This design was run with a modified .lib file in place of the original IHP SG13G2 PDK's. Gate delays, capacitances and power were changed (see the excerpt below), so these are not the results of the original IHP SG13G2. The PDK's .lef, .gds and wire RC files are unchanged.

--- src/rtl/symbol_slicer_rx.sv ---
// symbol_slicer_rx: integrate-and-dump slicer turning noisy oversampled symbols into LSB-first bytes
module symbol_slicer_rx #(
    parameter int SPB    = 4,
    parameter int THRESH = 128
) (
    input  logic       clk,
    input  logic       reset,
    input  logic [8:0] sample_in,
    input  logic       sample_valid,
    input  logic       sample_sof,
    output logic [7:0] data_out,
    output logic       data_valid,
    input  logic       data_ready,
    output logic       overrun,
    output logic       frame_err
);
    localparam int ACC_W = 9 + $clog2(SPB);
    localparam int CNT_W = (SPB > 1) ? $clog2(SPB) : 1;
    localparam logic [ACC_W-1:0] LIM  = ACC_W'(THRESH * SPB);
    localparam logic [CNT_W-1:0] LAST = CNT_W'(SPB - 1);

    typedef enum logic {IDLE, COLLECT} state_t;

    state_t           r_state;
    logic [ACC_W-1:0] r_acc;
    logic [CNT_W-1:0] r_cnt;
    logic [2:0]       r_bit_idx;
    logic [7:0]       r_bits;
    logic             r_done;
    logic [7:0]       r_byte;
    logic             r_ferr;
    logic [7:0]       r_data;
    logic             r_valid;
    logic             r_ovr;

    logic             w_take;
    logic             w_restart;
    logic [ACC_W-1:0] w_sum;
    logic [CNT_W-1:0] w_cnt;
    logic [2:0]       w_idx;
    logic [7:0]       w_bits;
    logic             w_bit_end;
    logic             w_bit;
    logic [7:0]       w_new_bits;
    logic             w_last_bit;

    // A sof sample always restarts the frame, so the running state is replaced by zeros before adding it
    always_comb begin
        w_take     = sample_valid & (r_state == COLLECT | sample_sof);
        w_restart  = sample_valid & sample_sof;
        w_sum      = (w_restart ? '0 : r_acc) + ACC_W'(sample_in);
        w_cnt      = w_restart ? '0 : r_cnt;
        w_idx      = w_restart ? '0 : r_bit_idx;
        w_bits     = w_restart ? '0 : r_bits;
        w_bit_end  = w_cnt == LAST;
        w_bit      = w_sum >= LIM;
        w_new_bits = {w_bit, w_bits[7:1]};
        w_last_bit = w_bit_end & (w_idx == 3'd7);
    end

    // Collection FSM: accumulate samples, slice each bit, hand a finished byte to the output stage
    always_ff @(posedge clk) begin
        if (reset) begin
            r_state   <= IDLE;
            r_acc     <= '0;
            r_cnt     <= '0;
            r_bit_idx <= '0;
            r_bits    <= '0;
            r_done    <= 1'b0;
            r_byte    <= '0;
            r_ferr    <= 1'b0;
        end else begin
            r_done <= 1'b0;
            r_ferr <= w_restart & (r_state == COLLECT);
            if (w_take) begin
                r_cnt     <= w_bit_end ? '0 : w_cnt + 1'b1;
                r_acc     <= w_bit_end ? '0 : w_sum;
                r_bits    <= w_bit_end ? w_new_bits : w_bits;
                r_bit_idx <= w_bit_end ? w_idx + 3'd1 : w_idx;
                r_state   <= w_last_bit ? IDLE : COLLECT;
                if (w_last_bit) begin
                    r_done <= 1'b1;
                    r_byte <= w_new_bits;
                end
            end
        end
    end

    // Output holding register: load a finished byte if the slot is free or draining, else drop it
    always_ff @(posedge clk) begin
        if (reset) begin
            r_data  <= '0;
            r_valid <= 1'b0;
            r_ovr   <= 1'b0;
        end else begin
            r_ovr <= 1'b0;
            if (r_done & r_valid & ~data_ready) begin
                r_ovr <= 1'b1;
            end else if (r_done) begin
                r_data  <= r_byte;
                r_valid <= 1'b1;
            end else if (data_ready) begin
                r_valid <= 1'b0;
            end
        end
    end

    assign data_out   = r_data;
    assign data_valid = r_valid;
    assign overrun    = r_ovr;
    assign frame_err  = r_ferr;
endmodule
--- config.mk ---
export PLATFORM = ihp-sg13g2
export DESIGN_NAME = symbol_slicer_rx
export DESIGN_NICKNAME = d
export VERILOG_FILES = /design/src/rtl/symbol_slicer_rx.sv
export SDC_FILE = /design/constraint.sdc
export NUM_CORES = 1
export LEC_CHECK = 0
export BUFFER_PORTS_ARGS = -buffer_cell sg13g2_buf_2
export CAP_MARGIN = 15
export CORE_MARGIN = 25
export CORE_UTILIZATION = 45
export DETAILED_ROUTE_END_ITERATION = 12
export GPL_TIMING_DRIVEN = 0
export LIB_FILES = /design/modified/sg13g2_stdcell_typ_1p20V_25C.lib
export PLACE_DENSITY = 0.69
export SLEW_MARGIN = 10
export SYNTH_ARGS = -nofsm -noshare
export SYNTH_HDL_FRONTEND = slang
export SYNTH_SLANG_ARGS = --single-unit
--- constraint.sdc ---
create_clock -name clk -period 2.1 [get_ports clk]
set_input_delay 0.21 -clock clk [delete_from_list [all_inputs] [get_ports clk]]
set_output_delay 0.21 -clock clk [all_outputs]
set_load 0.02 [all_outputs]
--- ihp-sg13g2_excerpts/config.mk ---
# Some lines of ihp-sg13g2/config.mk
# The design's config.mk overrides what is set with ?=.
export DONT_USE_CELLS += \
sg13g2_lgcp_1 \
sg13g2_sighold \
sg13g2_slgcp_1 \
sg13g2_dfrbp_2
export CORE_MARGIN ?= 17.5
export PLACE_DENSITY ?= 0.65
export MIN_ROUTING_LAYER    ?= Metal2
export MAX_ROUTING_LAYER    ?= Metal5
--- ihp-sg13g2_excerpts/tech.lef ---
# Some lines of ihp-sg13g2/lef/sg13g2_tech.lef
LAYER Metal2
  TYPE ROUTING ;
  DIRECTION VERTICAL ;
  PITCH 0.48 ;
  WIDTH 0.20 ;
END Metal2
LAYER Metal3
  TYPE ROUTING ;
  DIRECTION HORIZONTAL ;
  PITCH 0.42 ;
  WIDTH 0.20 ;
END Metal3
LAYER Metal4
  TYPE ROUTING ;
  DIRECTION VERTICAL ;
  PITCH 0.48 ;
  WIDTH 0.20 ;
END Metal4
LAYER Metal5
  TYPE ROUTING ;
  DIRECTION HORIZONTAL ;
  PITCH 0.42 ;
  WIDTH 0.20 ;
END Metal5
# Some lines of ihp-sg13g2/lef/sg13g2_stdcell.lef
SITE CoreSite
  CLASS CORE ;
  SIZE 0.48 BY 3.78 ;
END CoreSite
--- ihp-sg13g2_excerpts/setRC.tcl ---
# Some lines of ihp-sg13g2/setRC.tcl
# Resistance in kohm and capacitance in pF, per um of wire. Final timing uses extracted values instead.
set_layer_rc -layer Metal2 -resistance 2.53519E-03 -capacitance 1.69121E-04
set_layer_rc -layer Metal3 -resistance 1.54329E-03 -capacitance 1.82832E-04
set_layer_rc -layer Metal4 -resistance 6.31424E-04 -capacitance 1.66454E-04
set_layer_rc -layer Metal5 -resistance 6.84051E-04 -capacitance 8.57431E-05
set_wire_rc -signal -resistance 2.07259E-03 -capacitance 1.73072E-04
set_wire_rc -clock -resistance 2.48603E-03 -capacitance 1.44812E-04
--- ihp-sg13g2_excerpts/modified/cells.lib ---
/* Modified .lib (not the original IHP SG13G2 values) */
/* Excerpt of the modified library that the flow read. It holds, for a selection of cell families,
   the type with the most instances after synthesis (run 1). It also covers part of the worst setup
   path after synthesis (run 1). Some of that path's arcs have their delay table, with only the
   index points near the path's slews and loads. The other tables are samples, cut to their first
   index points. Everything else is left out. */
/* /design/modified/sg13g2_stdcell_typ_1p20V_25C.lib (modified) */
library (sg13g2_stdcell_typ_1p20V_25C) {
  delay_model : table_lookup;
  capacitive_load_unit (1,pf);
  leakage_power_unit : "1pW";
  time_unit : "1ns";
  voltage_unit : "1V";
  input_threshold_pct_fall : 50;
  input_threshold_pct_rise : 50;
  nom_voltage : 1.2;
  output_threshold_pct_fall : 50;
  output_threshold_pct_rise : 50;
  slew_lower_threshold_pct_fall : 20;
  slew_lower_threshold_pct_rise : 20;
  slew_upper_threshold_pct_fall : 80;
  slew_upper_threshold_pct_rise : 80;
  power_lut_template (POWER_7x7ds1) {
    variable_1 : input_transition_time;
    variable_2 : total_output_net_capacitance;
  }
  lu_table_template (TIMING_DELAY_7x7ds1) {
    variable_1 : input_net_transition;
    variable_2 : total_output_net_capacitance;
  }
  power_lut_template (passive_POWER_7x1ds1) {
    variable_1 : input_transition_time;
  }
  cell (sg13g2_a21oi_1) {
    area : 9.072;
    cell_leakage_power : 252.994;
    pin (Y) {
      direction : "output";
      function : "!((A1*A2)+B1)";
      max_capacitance : 0.3;
      timing () {
        related_pin : "A2";
        timing_sense : negative_unate;
        timing_type : combinational;
        cell_fall (TIMING_DELAY_7x7ds1) {
          index_1 ("0.0186, 0.0966, 0.174");
          index_2 ("0.001, 0.0234, 0.039");
          values ( \
            "0.0585934, 0.185246, 0.271019", \
            "0.0971838, 0.235281, 0.321766", \
            "0.122551, 0.278617, 0.368583" \
          );
        }
      }
      internal_power () {
        related_pin : "B1";
        rise_power (POWER_7x7ds1) {
          index_1 ("0.0186, 0.0966");
          index_2 ("0.001, 0.0234, 0.039");
          values ( \
            "0.00196225, 0.00235377, 0.00231765", \
            "0.00191024, 0.00213601, 0.00217803" \
          );
        }
      }
    }
    pin (A1) {
      direction : "input";
      capacitance : 0.0039181;
      rise_capacitance : 0.0038817;
      fall_capacitance : 0.0039545;
    }
    pin (A2) {
      direction : "input";
      capacitance : 0.00396434;
      rise_capacitance : 0.00402457;
      fall_capacitance : 0.00390411;
    }
    pin (B1) {
      direction : "input";
      capacitance : 0.00374178;
      rise_capacitance : 0.00383344;
      fall_capacitance : 0.00365013;
    }
  }
  cell (sg13g2_and2_1) {
    area : 9.072;
    cell_leakage_power : 185.774;
    pin (X) {
      direction : "output";
      function : "(A*B)";
      max_capacitance : 0.3;
      timing () {
        related_pin : "A";
        timing_sense : positive_unate;
        timing_type : combinational;
        cell_rise (TIMING_DELAY_7x7ds1) {
          index_1 ("0.0186, 0.0966");
          index_2 ("0.001, 0.0234");
          values ( \
            "0.0702754, 0.143187", \
            "0.104396, 0.17834" \
          );
        }
      }
    }
    pin (A) {
      direction : "input";
      capacitance : 0.00261884;
      rise_capacitance : 0.0026207;
      fall_capacitance : 0.00261696;
    }
    pin (B) {
      direction : "input";
      capacitance : 0.0026122;
      rise_capacitance : 0.00266718;
      fall_capacitance : 0.00255722;
    }
  }
  cell (sg13g2_buf_1) {
    area : 7.2576;
    cell_leakage_power : 198.571;
    pin (X) {
      direction : "output";
      function : "A";
      max_capacitance : 0.3;
    }
    pin (A) {
      direction : "input";
      capacitance : 0.00242183;
      rise_capacitance : 0.00245322;
      fall_capacitance : 0.00239043;
    }
  }
  cell (sg13g2_buf_16) {
    area : 45.36;
    pin (X) {
      direction : "output";
      function : "A";
      max_capacitance : 4.8;
      timing () {
        related_pin : "A";
        timing_sense : positive_unate;
        timing_type : combinational;
        cell_fall (TIMING_DELAY_7x7ds1) {
          index_1 ("0.0186, 0.0966, 0.174");
          index_2 ("0.001, 0.3744");
          values ( \
            "0.0580731, 0.119195", \
            "0.0921444, 0.154457", \
            "0.114766, 0.178957" \
          );
        }
      }
    }
    pin (A) {
      direction : "input";
      capacitance : 0.0182434;
      rise_capacitance : 0.0185493;
      fall_capacitance : 0.0179375;
    }
  }
  cell (sg13g2_dfrbpq_1) {
    area : 48.9888;
    cell_leakage_power : 745.353;
    pin (Q) {
      direction : "output";
      function : "IQ";
      max_capacitance : 0.3;
      timing () {
        related_pin : "CLK";
        timing_sense : non_unate;
        timing_type : rising_edge;
        cell_rise (TIMING_DELAY_7x7ds1) {
          index_1 ("0.0186, 0.0966, 0.174");
          index_2 ("0.001, 0.0234");
          values ( \
            "0.126613, 0.17946", \
            "0.157045, 0.210359", \
            "0.177837, 0.231053" \
          );
        }
      }
    }
    pin (CLK) {
      direction : "input";
      capacitance : 0.00304665;
      rise_capacitance : 0.00326629;
      fall_capacitance : 0.0027904;
      internal_power () {
        rise_power (passive_POWER_7x1ds1) {
          index_1 ("0.0186, 0.0966");
          values ( \
            "0.0130352, 0.0125794" \
          );
        }
      }
    }
    pin (D) {
      direction : "input";
      capacitance : 0.00156158;
      rise_capacitance : 0.00155048;
      fall_capacitance : 0.00157269;
    }
    pin (RESET_B) {
      direction : "input";
      capacitance : 0.00559533;
      rise_capacitance : 0.00560625;
      fall_capacitance : 0.00558622;
    }
    ff (IQ,IQN) {
      clear : "RESET_B'";
      clocked_on : "CLK";
      next_state : "D";
    }
  }
  cell (sg13g2_inv_1) {
    area : 5.4432;
    cell_leakage_power : 72.4537;
    pin (Y) {
      direction : "output";
      function : "!(A)";
      max_capacitance : 0.3;
      timing () {
        related_pin : "A";
        timing_sense : negative_unate;
        timing_type : combinational;
        cell_rise (TIMING_DELAY_7x7ds1) {
          index_1 ("0.0186, 0.0966, 0.174");
          index_2 ("0.001, 0.0234");
          values ( \
            "0.0189195, 0.0781051", \
            "0.0366467, 0.117189", \
            "0.0455026, 0.148148" \
          );
        }
      }
    }
    pin (A) {
      direction : "input";
      capacitance : 0.00329757;
      rise_capacitance : 0.00335708;
      fall_capacitance : 0.00323807;
    }
  }
  cell (sg13g2_mux2_1) {
    area : 18.144;
    cell_leakage_power : 440.947;
    pin (X) {
      direction : "output";
      function : "(!S*A0)+(S*A1)";
      max_capacitance : 0.3;
      timing () {
        related_pin : "A0";
        timing_sense : positive_unate;
        timing_type : combinational;
        cell_rise (TIMING_DELAY_7x7ds1) {
          index_1 ("0.0186, 0.0966");
          index_2 ("0.001, 0.0234");
          values ( \
            "0.102647, 0.1944", \
            "0.148788, 0.240974" \
          );
        }
      }
    }
    pin (A0) {
      direction : "input";
      capacitance : 0.00305861;
      rise_capacitance : 0.00310531;
      fall_capacitance : 0.00301189;
    }
    pin (A1) {
      direction : "input";
      capacitance : 0.00317307;
      rise_capacitance : 0.00321959;
      fall_capacitance : 0.00312655;
    }
    pin (S) {
      direction : "input";
      capacitance : 0.00555534;
      rise_capacitance : 0.00560625;
      fall_capacitance : 0.00550443;
    }
  }
  cell (sg13g2_nand2_1) {
    area : 7.2576;
    cell_leakage_power : 92.62;
    pin (Y) {
      direction : "output";
      function : "!(A*B)";
      max_capacitance : 0.3;
      timing () {
        related_pin : "A";
        timing_sense : negative_unate;
        timing_type : combinational;
        cell_rise (TIMING_DELAY_7x7ds1) {
          index_1 ("0.0186, 0.0966");
          index_2 ("0.001, 0.0234, 0.039");
          values ( \
            "0.0159026, 0.0608022, 0.0910672", \
            "0.0305939, 0.0906591, 0.122004" \
          );
        }
      }
      internal_power () {
        related_pin : "B";
        rise_power (POWER_7x7ds1) {
          index_1 ("0.0186, 0.0966");
          index_2 ("0.001, 0.0234, 0.039");
          values ( \
            "0.00193733, 0.00208386, 0.00205935", \
            "0.00178582, 0.00194866, 0.00195382" \
          );
        }
      }
    }
    pin (A) {
      direction : "input";
      capacitance : 0.00360741;
      rise_capacitance : 0.00365955;
      fall_capacitance : 0.00355528;
    }
    pin (B) {
      direction : "input";
      capacitance : 0.00372265;
      rise_capacitance : 0.00387004;
      fall_capacitance : 0.00357525;
    }
  }
  cell (sg13g2_nor2_1) {
    area : 7.2576;
    cell_leakage_power : 121.898;
    pin (Y) {
      direction : "output";
      function : "!(A+B)";
      max_capacitance : 0.3;
    }
    pin (A) {
      direction : "input";
      capacitance : 0.0026758;
      rise_capacitance : 0.00265072;
      fall_capacitance : 0.00270088;
    }
    pin (B) {
      direction : "input";
      capacitance : 0.00256877;
      rise_capacitance : 0.00263364;
      fall_capacitance : 0.0025039;
    }
  }
  cell (sg13g2_nor4_2) {
    area : 21.7728;
    pin (Y) {
      direction : "output";
      function : "!(A+B+C+D)";
      max_capacitance : 0.6;
      timing () {
        related_pin : "C";
        timing_sense : negative_unate;
        timing_type : combinational;
        cell_rise (TIMING_DELAY_7x7ds1) {
          index_1 ("0.0186, 0.0966");
          index_2 ("0.001, 0.0468");
          values ( \
            "0.0814257, 0.32619", \
            "0.102497, 0.34944" \
          );
        }
      }
    }
    pin (A) {
      direction : "input";
      capacitance : 0.00506781;
      rise_capacitance : 0.00500927;
      fall_capacitance : 0.00512635;
    }
    pin (B) {
      direction : "input";
      capacitance : 0.0050311;
      rise_capacitance : 0.00501583;
      fall_capacitance : 0.00504636;
    }
    pin (C) {
      direction : "input";
      capacitance : 0.00499141;
      rise_capacitance : 0.00501613;
      fall_capacitance : 0.00496669;
    }
    pin (D) {
      direction : "input";
      capacitance : 0.00486989;
      rise_capacitance : 0.00503244;
      fall_capacitance : 0.00470735;
    }
  }
  cell (sg13g2_o21ai_1) {
    area : 9.072;
    cell_leakage_power : 179.829;
    pin (Y) {
      direction : "output";
      function : "!((A1+A2)*B1)";
      max_capacitance : 0.3;
      timing () {
        related_pin : "A2";
        timing_sense : negative_unate;
        timing_type : combinational;
        cell_rise (TIMING_DELAY_7x7ds1) {
          index_1 ("0.0966, 0.174, 0.3294");
          index_2 ("0.001, 0.0234, 0.039");
          values ( \
            "0.116904, 0.335149, 0.478422", \
            "0.144361, 0.381437, 0.525293", \
            "0.183974, 0.467484, 0.619817" \
          );
        }
      }
    }
    pin (A1) {
      direction : "input";
      capacitance : 0.00340527;
      rise_capacitance : 0.00349882;
      fall_capacitance : 0.00331171;
    }
    pin (A2) {
      direction : "input";
      capacitance : 0.00337401;
      rise_capacitance : 0.00356282;
      fall_capacitance : 0.0031852;
    }
    pin (B1) {
      direction : "input";
      capacitance : 0.00324173;
      rise_capacitance : 0.00333262;
      fall_capacitance : 0.00315084;
    }
  }
  cell (sg13g2_or2_1) {
    area : 9.072;
    pin (X) {
      direction : "output";
      function : "(A+B)";
      max_capacitance : 0.3;
      timing () {
        related_pin : "A";
        timing_sense : positive_unate;
        timing_type : combinational;
        cell_rise (TIMING_DELAY_7x7ds1) {
          index_1 ("0.174, 0.3294");
          index_2 ("0.001, 0.0234, 0.039");
          values ( \
            "0.0834229, 0.131253, 0.162099", \
            "0.108053, 0.15723, 0.188003" \
          );
        }
      }
    }
    pin (A) {
      direction : "input";
      capacitance : 0.00269094;
      rise_capacitance : 0.00268064;
      fall_capacitance : 0.00270123;
    }
    pin (B) {
      direction : "input";
      capacitance : 0.00250386;
      rise_capacitance : 0.00256037;
      fall_capacitance : 0.00244734;
    }
  }
  cell (sg13g2_or3_1) {
    area : 12.7008;
    cell_leakage_power : 162.158;
    pin (X) {
      direction : "output";
      function : "(A+B+C)";
      max_capacitance : 0.3;
    }
    pin (A) {
      direction : "input";
      capacitance : 0.00282771;
      rise_capacitance : 0.00283924;
      fall_capacitance : 0.00281619;
    }
    pin (B) {
      direction : "input";
      capacitance : 0.00275512;
      rise_capacitance : 0.00279517;
      fall_capacitance : 0.00271506;
    }
    pin (C) {
      direction : "input";
      capacitance : 0.00261936;
      rise_capacitance : 0.00272434;
      fall_capacitance : 0.00251439;
    }
  }
  cell (sg13g2_tiehi) {
    area : 7.2576;
    cell_leakage_power : 113.229;
    pin (L_HI) {
      direction : "output";
      function : "1";
    }
  }
  cell (sg13g2_xnor2_1) {
    area : 14.5152;
    cell_leakage_power : 416.801;
    pin (Y) {
      direction : "output";
      function : "!(A^B)";
      max_capacitance : 0.3;
      timing () {
        related_pin : "A";
        timing_sense : non_unate;
        timing_type : combinational;
        cell_rise (TIMING_DELAY_7x7ds1) {
          index_1 ("0.0186, 0.0966, 0.174");
          index_2 ("0.001, 0.0234, 0.039");
          values ( \
            "0.0565719, 0.193872, 0.287401", \
            "0.0852153, 0.227326, 0.321234", \
            "0.103009, 0.256222, 0.350941" \
          );
        }
      }
    }
    pin (A) {
      direction : "input";
      capacitance : 0.00567801;
      rise_capacitance : 0.00571153;
      fall_capacitance : 0.00564449;
    }
    pin (B) {
      direction : "input";
      capacitance : 0.00513919;
      rise_capacitance : 0.00516071;
      fall_capacitance : 0.00511768;
    }
  }
}
(results with the modified .lib)
Word level (Yosys, flattened, before mapping):

Cells that the tools add are included.

* register bits: 44
* bits in latches: 0
* memory bits (writable): 0
* bits in read-only memories: 0
* input bits: 14
* output and inout port bits: 11
* logic and storage cells: 45
* memories kept: 0

* add/sub/neg operators: 3
* multiply operators: 0
* div/mod/pow operators: 0
* $lt $le $gt $ge: 1
* eq/ne operators: 2
* shifts and indexed selects: 0
* muxes and demuxes: 13
* bitwise logic cells: 10
* reduce and logical (&&, ||, !) cells: 5

Operators with widths (count)
* $mux 11: 2
* $mux 8: 2
* $add 11x9->11: 1
* $ge 11x10->1 const B: 1
* $and 1x1->1: 6
* $mux 3: 2
* $reduce_and 2->1: 3
* $mux 1: 5
* $mux 2: 2
* $add 3x1->3 const B: 1
* $eq 3x3->1 const B: 1
* $not 1->1: 3
* $add 2x1->2 const B: 1
* $eq 2x2->1 const B: 1
* $reduce_bool 2->1: 1
* $reduce_or 2->1: 1
* $or 1x1->1: 1

Logic depth before layout (Yosys ltp):

Gate-level depths: netlist (run 1).

* depth in word-level cells: 5
* mapped depth: 10

Worst setup path after synthesis (run 1):

OpenSTA, ideal clock, no wires.

* kind: in2reg
* from: input sample_in[3]
* to: register r_acc[9]
* arrival: 1.791 ns
* data required time: 1.992 ns
* path slack: 0.201 ns
* cell stages on the path: 10
* cells stage by stage: buf_16 -> a21o_1 -> a221oi_1 -> or2_1 -> a221oi_1 -> o21ai_1 -> a21oi_2 -> o21ai_1 -> a21oi_1 -> nor4_2

* cells in the longest elaborated chain, start to end: 2

Ends and longest elaborated chain
* from (decl): line 8 `input logic [8:0] sample_in,`
* $add 11x9->11: line 51 `w_sum = (w_restart ? '0 : r_acc) + ACC_W'(sample_in);`
* $mux 11: line 77 `r_acc <= w_bit_end ? '0 : w_sum;`
* to (signal assigned): line 77
* to (decl): line 25 `logic [ACC_W-1:0] r_acc;`

Every way passes these cells.
A chain may end at the register's enable or synchronous reset.

Worst setup path after layout (run 1):

* from: register r_acc[0]
* to: register r_acc[9]

* cells in the longest elaborated chain, start to end: 3

Ends and longest elaborated chain (line)
* $mux 11: 51
* $add 11x9->11: 51
* $mux 11: 77

Every way passes these cells.

Cells and area after synthesis (run 1), for the excerpt's cell types:

Instances and area
* nand2_1: count 64, total area 464.5 um^2
* dfrbpq_1: count 44, total area 2155.5 um^2
* a21oi_1: count 40, total area 362.9 um^2
* nor2_1: count 32, total area 232.2 um^2
* o21ai_1: count 22, total area 199.6 um^2
* buf_1: count 16, total area 116.1 um^2
* inv_1: count 10, total area 54.4 um^2
* mux2_1: count 9, total area 163.3 um^2
* and2_1: count 5, total area 45.4 um^2
* xnor2_1: count 3, total area 43.5 um^2
* or3_1: count 2, total area 25.4 um^2
* or2_1: count 2, total area 18.1 um^2
* buf_16: count 1, total area 45.4 um^2
* nor4_2: count 1, total area 21.8 um^2
* tiehi: count 1, total area 7.3 um^2
* types not in the excerpt (15): count 66, total area 738.0 um^2
* all cells: count 318, total area 4693.4 um^2

Cell delays on the worst setup path before layout (run 1):

OpenSTA, ideal clock, no wires.

* kind: in2reg
* input arrival: 0.2100 ns

Arcs
* buf_16: pins A->X, edges fall->fall, slew at the input 0.0000 ns, fanout 9, output load 0.0293 pF, arc delay 0.0546 ns, arrival at the output 0.2646 ns
* a21o_1: pins A2->X, edges fall->fall, slew at the input 0.0192 ns, fanout 1, output load 0.0038 pF, arc delay 0.1460 ns, arrival at the output 0.4106 ns
* a221oi_1: pins B2->Y, edges fall->rise, slew at the input 0.0408 ns, fanout 3, output load 0.0088 pF, arc delay 0.2486 ns, arrival at the output 0.6591 ns
* or2_1: pins A->X, edges rise->rise, slew at the input 0.2398 ns, fanout 1, output load 0.0038 pF, arc delay 0.0999 ns, arrival at the output 0.7590 ns
* a221oi_1: pins B1->Y, edges rise->fall, slew at the input 0.0241 ns, fanout 3, output load 0.0087 pF, arc delay 0.1082 ns, arrival at the output 0.8672 ns
* o21ai_1: pins A1->Y, edges fall->rise, slew at the input 0.1300 ns, fanout 2, output load 0.0107 pF, arc delay 0.2319 ns, arrival at the output 1.0990 ns
* a21oi_2: pins A2->Y, edges rise->fall, slew at the input 0.1952 ns, fanout 9, output load 0.0307 pF, arc delay 0.2291 ns, arrival at the output 1.3281 ns
* o21ai_1: pins A2->Y, edges fall->rise, slew at the input 0.1653 ns, fanout 2, output load 0.0076 pF, arc delay 0.2100 ns, arrival at the output 1.5381 ns
* a21oi_1: pins A2->Y, edges rise->fall, slew at the input 0.1720 ns, fanout 1, output load 0.0050 pF, arc delay 0.1495 ns, arrival at the output 1.6875 ns
* nor4_2: pins C->Y, edges fall->rise, slew at the input 0.0893 ns, fanout 1, output load 0.0016 pF, arc delay 0.1035 ns, arrival at the output 1.7910 ns

* arrival: 1.7910 ns
* data required time: 1.9923 ns
* path slack: 0.2012 ns

(results with the modified .lib)
==> metrics.yaml, run 1 <==
power_density_nw_per_um2: 344
critical_path_peak_fanout: 7
proportion_of_layout_cells_with_a_drive_suffix_above_1_pct: 10.2
synth_top_area_cell: "dfrbpq_1"
vias_in_the_first_global_route: 2405
postSynthRegisterBits: 44
drt_pass1_iterations: 4
globalplace.congestion: 0.470
worst_ir_drop_vdd_mv: 2.48
worstPathCellList: "a21o_1, a221oi_1, buf_2, or2_1, a221oi_1, buf_2, o21ai_1, a21oi_2, buf_8, o21ai_1, a21oi_1, nor4_2"
synth.top_cell.area_share_pct: 45.9
status: "finished, final reports clean"
power.combinational.fraction_pct: 9.2
finalCritPeriodShare_pct: 94.1
detailedPlacementHpwl_um: 6810
finish.instance_area_um2: 5580
floorplan.die.height_um: 152
data_required_time_at_the_worst_endpoint_ns: 2.21
die_width_um: 152
regToRegEndpoint: "r_acc[9]"
final.setup_skew_ns: 0.0102
row_count: 26
p_total_mw: 1.92
yosys_warnings: 1
r2r_setup_slack_ns: 0.12
globalRoute.totalOverflow: 0
post-route-min-period_ns: 1.98
worstSetupPathDepth: 12
synthToLayoutAreaGrowth_pct: 18.9
report.final.slew_viol_count: 0
cts.root.buffer_cell: "buf_4"
global_route.usage.total_pct: 5.49
timing.critical_path.to: "r_acc[9]"
final_antenna_net_count: 0
synth.area.top_cells: "dfrbpq_1 46%, nand2_1 9.9%, a21oi_1 7.7%"
metal2Wirelength_um: 4540
hp-class: "in2reg"
global_route_wire_length_before_repair_um: 14700
layout.cells.non_filler: 423
tns_ns: 0
setup_violations: 0
worst_slew_slack_as_a_fraction_of_its_limit_pct: 79.9
detailroute.wirelength.metal3_um: 4110
p_clk_share_pct: 19.1
timing_hold_violations_final: 0
vias: 2401
count_of_clock_tree_sinks: 44
max-cap-violations: 0
worst_r2r_start: "r_acc[0]"
p_leak_nw: 547
synth.yosys.seq_area_share_pct: 45.9
critical_path.startpoint_type: "flip-flop"
dr.first_iter.drc_count: 204
worst_setup_path_startpoint: "r_acc[0]"
start_util_pct: 47.2
place_area_um2: 5310
critical-path-top-delay-family: "compound AO/OA/AOI/OAI gates"
cts-hold-fix-buffers: 0
slack_of_the_critical_path_ns: 0.124
design.die.area_um2: 23100
tritoncts: "built"
number_of_h_tree_levels: 3
slowest_delay_ns: 0.22
internal_power_mw: 1.59
well_tap_count: 0
ff2ff_path_depth: 12
wl_per_cell_um: 21.2
synth_most_common_cell: "nand2_1"
dpl.cell_count: 398
worst-path-buf-inv: 3
post_synth_inst_count: 318
cts_buffers: 9
metal4WireLength_um: 331
crit_type: "reg2reg"
remaining_drc_errors: 0
design.portCount: 25
antenna_found_initial: 0
num_antenna_cells: 0
cts.clk_slew.worst_paths_ns: 0.05
maxClockFrequency_mhz: 506
post_synth_most_frequent_cells: "64 x nand2_1, 44 x dfrbpq_1, 40 x a21oi_1"
ys_dominant_reg_cell: "dfrbpq_1"
critPathSlowestCell: "a221oi_1"
max_slew.worst_pin.slew_ns: 0.503
worstSkewPairLatency_ns: 0.22
yosys.cell_types.count: 30
fp.coreArea_um2: 9950
power.net_switching_uw: 329
avgSynthCellArea_um2: 14.8
dp_worst_setup_slack_ns: -0.312
power_frac_seq_pct: 71.7
synth_area_um2: 4690
grt_start_max_net_pins: 9
maximum_count_of_clock_buffers_along_a_single_path: 2
finalWirelength_um: 8990
timing.critical_path.arrival_ns: 2.08
max_fanout_violation_count: 0
netSwitchingFraction_pct: 17.1
layout.nets: 435
placement.io_buffers: 21
setup.worst_path.end_class: "flip-flop"
post_drt_via_cell_ratio: 5.68
==> metal layers <==
layer	track usage, %	vias to the layer above	part of all wire, %
Metal1	-	1298	-
Metal2	13.4	1045	51
Metal3	8.98	58	46
Metal4	0.116	0	3.7
Metal5	0	-	0
==> state kept, by name, indices dropped and copies added, names as in the netlist, 2 cells and up <==
name,flops
r_cnt,2
data_out,8
r_acc,11
r_bits,7
r_byte,8
r_bit_idx,3
==> power groups by stage <==
stage	logic [mW]	clock network, mW	registers (mW)
final	0.177	0.367	1.38
after global routing	0.197	0.420	1.38
after CTS	0.164	0.385	1.38
after detailed placement	0.161	0	1.39
after global placement	0.151	0	1.39
after floorplan	0.117	0	1.39
==> cells by family after synthesis <==
group           count (synthesis)  share of synthesized area [%]
buf+inv                        27                           4.60
compound gates                 90                           19.4
other cells                     1                          0.155
flops                          44                           45.9
mux                            10                           3.90
xor+xnor                        4                           1.24
simple gates                  142                           24.8
==> per-stage QoR <==
step,utilization (%),hold WS (ns)
after floorplan,-,0.234
after global placement,52.2,0.242
after detailed placement,53.4,0.247
after CTS,55.2,0.155
after global routing,56.1,0.174
final,56.1,0.179
==> what timing repair did <==
item / CTS / global route
endpoints found under the hold margin: 0 / 0
gates cloned: 0 / 0
pin swaps: 4 / 7
setup endpoints to repair: 4 / 5
setup buffers: 4 / 8
gates resized for setup: 0 / 7
==> worst min path at each step <==
stage                end  depth (start not counted)  startpoint
6_report       frame_err                          3  sample_sof
5_1_grt          overrun                          3  data_ready
4_1_cts        frame_err                          3  sample_sof
3_5_place_dp     overrun                          2      r_done
3_3_place_gp     overrun                          2      r_done
2_1_floorplan    overrun                          2      r_done
==> cell type report <==
| class | count | area [um^2] |
|---|---|---|
| tie cells | 44 | 319 |
| clock inverters | 4 | 21.8 |
| multi-input cells | 246 | 2320 |
| repair buffers | 49 | 414 |
| plain buffers | 17 | 161 |
| clock buffers | 9 | 131 |
| flip-flops and latches | 44 | 2160 |
| inverters | 10 | 54.4 |
| fillers | 573 | 4370 |
==> worst min-delay path: cells and delay by family <==
family,cells,cell delay [ns]
buffers and inverters,2,0.11
and+or+nand+nor,1,0.04
==> layout by cell type (no fill, tap or decap), drive strengths merged, types with 7 or more instances in the layout <==
| cell type | Yosys | final |
|---|---|---|
| nor2 | 32 | 32 |
| inv | 10 | 14 |
| buf | 17 | 75 |
| dfrbpq | 44 | 44 |
| a22oi | 11 | 11 |
| mux2 | 10 | 10 |
| tiehi | 1 | 44 |
| o21ai | 22 | 22 |
| nor3 | 13 | 13 |
| nand2 | 64 | 64 |
| a21oi | 42 | 42 |
| a21o | 10 | 10 |
| nor2b | 7 | 7 |
No activity file was read; power rests on OpenSTA's default activity.
==> run 2, diff against run 1 <==
--- a/config.mk
+++ b/config.mk
@@ -5,6 +5,7 @@
 export SDC_FILE = /design/constraint.sdc
 export NUM_CORES = 1
 export LEC_CHECK = 0
+export ABC_AREA = 1
 export BUFFER_PORTS_ARGS = -buffer_cell sg13g2_buf_2
 export CAP_MARGIN = 15
 export CORE_MARGIN = 25
@@ -12,7 +13,7 @@
 export DETAILED_ROUTE_END_ITERATION = 12
 export GPL_TIMING_DRIVEN = 0
 export LIB_FILES = /design/modified/sg13g2_stdcell_typ_1p20V_25C.lib
-export PLACE_DENSITY = 0.69
+export PLACE_DENSITY = 0.7
 export SLEW_MARGIN = 10
 export SYNTH_ARGS = -nofsm -noshare
 export SYNTH_HDL_FRONTEND = slang
(results with the modified .lib)
==> run 2 against run 1 <==
Combinational power is 21% lower. Non-clock buffer count is 22 lower. First-iteration DRC count is 54% lower. Sequential share of layout area is 3.8 points higher. Count of clock-buffer cells in the layout stayed put. Global-route usage is 0.93 points lower. Utilization is 0.64 points lower. Clock power is 4% lower. Wire length is 24% lower. Via count is 17% lower. Worst setup slack better by 0.52 ns. Clock skew is 0.0066 ns lower. Critical path type is now in2reg. Critical endpoint is now r_bits[7]. Highest routed layer is now Metal5.
==> metrics.yaml, run 2 <==
p_leak_nw: 501  # -8.4%
max_fanout_violation_count: 0  # unchanged
vias_in_the_first_global_route: 1980  # -18%
synth.area.top_cells: "dfrbpq_1 50%, nand2_1 12%, inv_1 8.8%"
count_of_clock_tree_sinks: 44  # unchanged
post_synth_most_frequent_cells: "70 x inv_1, 69 x nand2_1, 44 x dfrbpq_1"
post_drt_via_cell_ratio: 4.91  # -14%
number_of_h_tree_levels: 3  # unchanged
row_count: 25  # -3.8%
synthToLayoutAreaGrowth_pct: 17.8
tns_ns: 0  # unchanged
max_slew.worst_pin.slew_ns: 0.263  # -0.240 ns
critPathSlowestCell: "buf_1"
globalplace.congestion: 0.488  # +3.9%
cts-hold-fix-buffers: 0  # unchanged
worst-path-buf-inv: 3  # unchanged
mostFrequentLayoutCell: "inv_1"
final.setup_skew_ns: 0.00360  # -0.00662 ns
layout.cells.non_filler: 407  # -3.8%
setup_violations: 0  # unchanged
yosys_warnings: 1  # unchanged
tritoncts: "built"
drt_pass1_iterations: 4  # unchanged
place_area_um2: 4930  # -7.2%
proportion_of_layout_cells_with_a_drive_suffix_above_1_pct: 12.3  # +2.1 points
r2r_setup_slack_ns: 0.83  # +0.71 ns
largest_register_ff_count: 11  # unchanged
status: "finished, final reports clean"
design.die.area_um2: 21900  # -5.5%
path_common_cell: "nand2_2"
cts.root.buffer_cell: "buf_4"
placement.io_buffers: 24  # +14%
grt_setup_unrepaired: "no"
critical_path_peak_fanout: 8  # +1
power_density_nw_per_um2: 367  # +6.7%
top_register: "r_acc"
well_tap_count: 0  # unchanged
layout.nets: 419  # -3.7%
cts_setup_buffers: 0  # -4
fp.coreArea_um2: 9160  # -7.9%
yosys.cell_types.count: 26  # -13%
timing.critical_path.arrival_ns: 1.57  # -0.51 ns
cts.clk_slew.worst_paths_ns: 0.04  # about the same
setup.worst_path.end_class: "flip-flop"
postSynthRegisterBits: 44  # unchanged
global_route.usage.total_pct: 4.56  # -0.93 points
finish.instance_area_um2: 5080  # -9.0%
avgSynthCellArea_um2: 13.7  # -7.3%
detailedPlacementHpwl_um: 5560  # -18%
maximum_count_of_clock_buffers_along_a_single_path: 2  # unchanged
vias: 1997  # -17%
p_clk_share_pct: 19.0  # about the same
power_frac_seq_pct: 73.6  # +1.9 points
report.final.slew_viol_count: 0  # unchanged
design.portCount: 25  # unchanged
netSwitchingFraction_pct: 15.8  # -1.3 points
worst_slew_slack_as_a_fraction_of_its_limit_pct: 89.5  # +9.6 points
ys_dominant_reg_cell: "dfrbpq_1"
timing_hold_violations_final: 0  # unchanged
start_util_pct: 47.0  # -0.11 points
power.net_switching_uw: 295  # -10%
synth_most_common_cell: "inv_1"
global_route_wire_length_before_repair_um: 11200  # -24%
slowest_delay_ns: 0.19  # -0.03 ns
data_required_time_at_the_worst_endpoint_ns: 2.22  # about the same
max-cap-violations: 0  # unchanged
num_antenna_cells: 0  # unchanged
cts_resized: 0  # unchanged
critical-path-top-delay-family: "simple AND/OR/NAND/NOR gates"
wl_per_cell_um: 16.9  # -21%
dp_worst_setup_slack_ns: 0.457  # +0.769 ns
synth_area_um2: 4310  # -8.2%
finalCritPeriodShare_pct: 69.1  # -25 points
worst_ir_drop_vdd_mv: 3.08  # +24%
worstSkewPairLatency_ns: 0.21  # about the same
post-route-min-period_ns: 1.45  # -0.525 ns
power.combinational.fraction_pct: 7.5  # -1.7 points
maxClockFrequency_mhz: 689  # +36%
remaining_drc_errors: 0  # unchanged
grt_start_max_net_pins: 9  # unchanged
synth.top_cell.area_share_pct: 50.0  # +4.1 points
dr.first_iter.drc_count: 93  # -54%
final_antenna_net_count: 0  # unchanged
crit_type: "in2reg"
finalWirelength_um: 6860  # -24%
dpl.cell_count: 394  # -1.0%
critical_path.startpoint_type: "input pin"
floorplan.die.height_um: 148  # -2.8%
post_synth_inst_count: 315  # -0.94%
globalRoute.totalOverflow: 0  # unchanged
synth.yosys.seq_area_share_pct: 50.0  # +4.1 points
final_cell_mix: "74 x inv_1, 69 x nand2_1, 44 x dfrbpq_1, 44 x tiehi, 42 x o21ai_1"
slack_of_the_critical_path_ns: 0.649  # +0.525 ns
hp-class: "in2reg"
antenna_found_initial: 0  # unchanged
die_width_um: 148  # -2.8%
cts_buffers: 9  # unchanged
synth_top_area_cell: "dfrbpq_1"
internal_power_mw: 1.57  # -1.3%
==> run 2: changes by cell type after synthesis, moves of 6 or more <==
cell	before	now
o21ai_1	22	42
nand3_1	5	22
mux2_1	9	0
a21o_1	10	3
inv_1	10	70
a22oi_1	11	1
nor2b_1	7	1
nand2_2	0	11
a21oi_1	40	14
buf_1	16	5
nor2_1	32	5
==> run 2: cell families after synthesis <==
| family | synth area share, % |
|---|---|
| buf+inv | 11.3 |
| xor+xnor | 1.01 |
| other cells | 0.168 |
| compound gates | 12.9 |
| simple gates | 24.6 |
| flops | 50.0 |
==> run 2: final cells by class <==
cell class / instances / area (um^2)
inverter: 71 / 388
clock inverter: 4 / 21.8
multi-input combinational: 191 / 1660
sequential: 44 / 2160
tie: 44 / 319
clock buffer: 9 / 131
buffer: 8 / 98.0
timing repair buffer: 36 / 305
fill: 541 / 4080
==> run 2: per-stage QoR <==
| step | power, mW | hold slack, ns | util (%) |
|---|---|---|---|
| after CTS | 1.88 | 0.139 | 55.4 |
| final | 1.87 | 0.155 | 55.4 |
| after floorplan | 1.49 | 0.225 | - |
| after global routing | 1.94 | 0.130 | 55.4 |
| after global placement | 1.52 | 0.247 | 52.8 |
| after detailed placement | 1.53 | 0.248 | 53.8 |
==> run 2: worst paths after layout <==
kind	from	endpoint	cells past startpoint
worst max-delay path	sample_valid	r_bits[7]	25
worst min register to register	r_done	overrun	1
worst max register to register	r_acc[0]	r_bits[7]	22
worst min-delay path	reset	r_acc[0]	2
==> run 2: layer usage <==
| layer | vias up | global-route usage, % | share of wire, % | routed length [um] |
|---|---|---|---|---|
| Metal5 | - | 0 | 0.16 | 11 |
| Metal4 | 2 | 0 | 2.6 | 177 |
| Metal3 | 29 | 7.40 | 44 | 3040 |
| Metal2 | 816 | 11.3 | 53 | 3640 |
| Metal1 | 1150 | - | - | - |
==> run 2: power groups by stage <==
stage,sequential [mW],combinational [mW],clock [mW]
detailed placement,1.39,0.138,0
global placement,1.39,0.129,0
finish,1.37,0.139,0.354
global route,1.37,0.159,0.407
CTS,1.37,0.138,0.369
floorplan,1.39,0.103,0
==> run 3, diff against run 2 <==
==> constraint.sdc (replaced) <==
create_clock -name clk -period 1.5 [get_ports clk]
set_input_delay 0.15 -clock clk [delete_from_list [all_inputs] [get_ports clk]]
set_output_delay 0.15 -clock clk [all_outputs]
set_load 0.02 [all_outputs]
(results with the modified .lib)
==> run 3 against run 2 <==
Largest cell class unchanged. Register-to-register slack got worse by 0.60 ns. Non-clock buffer count unchanged. Sequential share of layout area about the same. Global-route usage is the same. Cell area about the same. Critical endpoint unchanged.
==> metrics.yaml, run 3 (same netlist as run 2, synthesis figures left out) <==
globalRoute.totalOverflow: 0  # unchanged
critical-path-top-delay-family: "simple AND/OR/NAND/NOR gates"
well_tap_count: 0  # unchanged
cts.root.buffer_cell: "buf_4"
power_density_nw_per_um2: 514  # +40%
critical_path_peak_fanout: 8  # unchanged
maximum_count_of_clock_buffers_along_a_single_path: 2  # unchanged
filler_cells: 540  # -0.18%
power.net_switching_uw: 414  # +40%
global_route.usage.total_pct: 4.56  # unchanged
layout.nets: 419  # unchanged
final.setup_skew_ns: 0.00447  # +0.000866 ns
cts.clk_slew.worst_paths_ns: 0.04  # about the same
crit_type: "in2reg"
post-route-min-period_ns: 1.31
row_count: 25  # unchanged
status: "finished, final reports clean"
mostFrequentLayoutCell: "inv_1"
layout.cells.non_filler: 407  # unchanged
grt_start_max_net_pins: 9  # unchanged
number_of_h_tree_levels: 3  # unchanged
dp_worst_setup_slack_ns: -0.0833  # -0.540 ns
worst_ir_drop_vdd_mv: 4.31  # +40%
maxClockFrequency_mhz: 765
netSwitchingFraction_pct: 15.9  # +0.042 points
globalplace.congestion: 0.488  # unchanged
data_required_time_at_the_worst_endpoint_ns: 1.62  # -0.60 ns
timing.critical_path.arrival_ns: 1.43  # -0.14 ns
placement.io_buffers: 24  # unchanged
max_slew.worst_pin.slew_ns: 0.263  # -0.0000718 ns
dpl.cell_count: 394  # unchanged
finish.instance_area_um2: 5080  # about the same
antenna_found_initial: 0  # unchanged
dr.first_iter.drc_count: 86  # -7.5%
internal_power_mw: 2.20  # +40%
slack_of_the_critical_path_ns: 0.192  # -0.457 ns
synthToLayoutAreaGrowth_pct: 17.9  # about the same
start_util_pct: 47.0  # unchanged
count_of_clock_tree_sinks: 44  # unchanged
largest_register_ff_count: 11  # unchanged
vias: 1992  # -0.25%
remaining_drc_errors: 0  # unchanged
worstSkewPairLatency_ns: 0.21  # about the same
power.combinational.fraction_pct: 7.5  # about the same
drt_pass1_iterations: 4  # unchanged
die_width_um: 148  # unchanged
global_route_wire_length_before_repair_um: 11200  # unchanged
setup_violations: 0  # unchanged
worst_slew_slack_as_a_fraction_of_its_limit_pct: 89.5  # about the same
vias_in_the_first_global_route: 1980  # unchanged
setup.worst_path.end_class: "flip-flop"
hp-class: "in2reg"
place_area_um2: 4930  # unchanged
metal2Wirelength_um: 3640  # about the same
slowest_delay_ns: 0.13  # -0.06 ns
fp.coreArea_um2: 9160  # unchanged
post_drt_via_cell_ratio: 4.89  # -0.25%
power_frac_seq_pct: 73.5  # about the same
cts_setup_buffers: 0  # unchanged
top_register: "r_acc"
max_fanout_violation_count: 0  # unchanged
finalWirelength_um: 6850  # -0.13%
final_antenna_net_count: 0  # unchanged
proportion_of_layout_cells_with_a_drive_suffix_above_1_pct: 12.5  # +0.25 points
finalCritPeriodShare_pct: 87.2
cts_buffers: 9  # unchanged
tritoncts: "built"
floorplan.die.height_um: 148  # unchanged
metal4WireLength_um: 169  # -4.5%
p_leak_nw: 501  # about the same
max-cap-violations: 0  # unchanged
detailedPlacementHpwl_um: 5560  # unchanged
critical_path.startpoint_type: "input pin"
wl_per_cell_um: 16.8  # -0.13%
worst-path-buf-inv: 3  # unchanged
grt_setup_unrepaired: "no"
detailroute.wirelength.metal3_um: 3050  # +0.43%
design.portCount: 25  # unchanged
p_clk_share_pct: 19.0  # about the same
design.die.area_um2: 21900  # unchanged
report.final.slew_viol_count: 0  # unchanged
critPathSlowestCell: "buf_2"
num_antenna_cells: 0  # unchanged
final_cell_mix: "74 x inv_1, 69 x nand2_1, 44 x dfrbpq_1, 44 x tiehi, 42 x o21ai_1"
timing_hold_violations_final: 0  # unchanged
path_common_cell: "nand2_2"
==> run 3: changes by cell type in the layout (fill, tap and decap cells not counted) <==
cell   delta
buf_1     -1
buf_2     +1
==> run 3: per-layer routing <==
metal / share of wire [%] / track usage [%] / up-vias
Metal1: - / - / 1150
Metal3: 44 / 7.40 / 32
Metal5: 0 / 0 / -
Metal4: 2.5 / 0 / 0
Metal2: 53 / 11.3 / 810
==> run 3: worst register-to-register path: cells and delay by family, from the launching register on <==
family / cells / stage delay [ns]
buf+inv: 1 / 0.03
flops: 1 / 0.16
simple gates: 21 / 0.98
==> run 3: timing repair <==
| item | CTS | global route |
|---|---|---|
| resized for setup | 0 | 1 |
| setup endpoints to repair | 0 | 1 |
| hold buffers | 0 | 0 |
==> run 3: power groups by stage <==
stage          logic, mW  registers, mW  clock network, mW
6_report           0.195           1.92              0.497
5_1_grt            0.222           1.92              0.570
2_1_floorplan      0.143           1.94                  0
3_5_place_dp       0.193           1.94                  0
4_1_cts            0.194           1.92              0.517
3_3_place_gp       0.181           1.94                  0
==> run 3: layout make-up <==
class | instances | area, um^2 | area share [%]
plain buffers | 8 | 98.0 | 1.93
clock buffers | 9 | 131 | 2.57
clock inverters | 4 | 21.8 | 0.428
inverters | 71 | 388 | 7.64
multi-input cells | 191 | 1660 | 32.7
flip-flops and latches | 44 | 2160 | 42.4
tie cells | 44 | 319 | 6.28
repair buffers | 36 | 307 | 6.03
==> run 3: path summary, 6_finish.rpt <==
check	from	to	slack, ns	cells past startpoint
max reg2reg	r_acc[0]	r_bits[7]	0.23	22
min reg2reg	r_done	overrun	0.26	1
min	reset	r_acc[0]	0.09	2
max	sample_valid	r_bits[7]	0.19	25
==> run 3: through the flow <==
step	power [mW]	TNS (ns)	utilization, %	hold WS [ns]
after detailed placement	2.14	-0.369	53.8	0.248
after floorplan	2.09	0	-	0.197
after global placement	2.12	0	52.8	0.247
after global routing	2.71	0	55.5	0.0703
final	2.61	0	55.5	0.0938
after CTS	2.63	0	55.4	0.0793
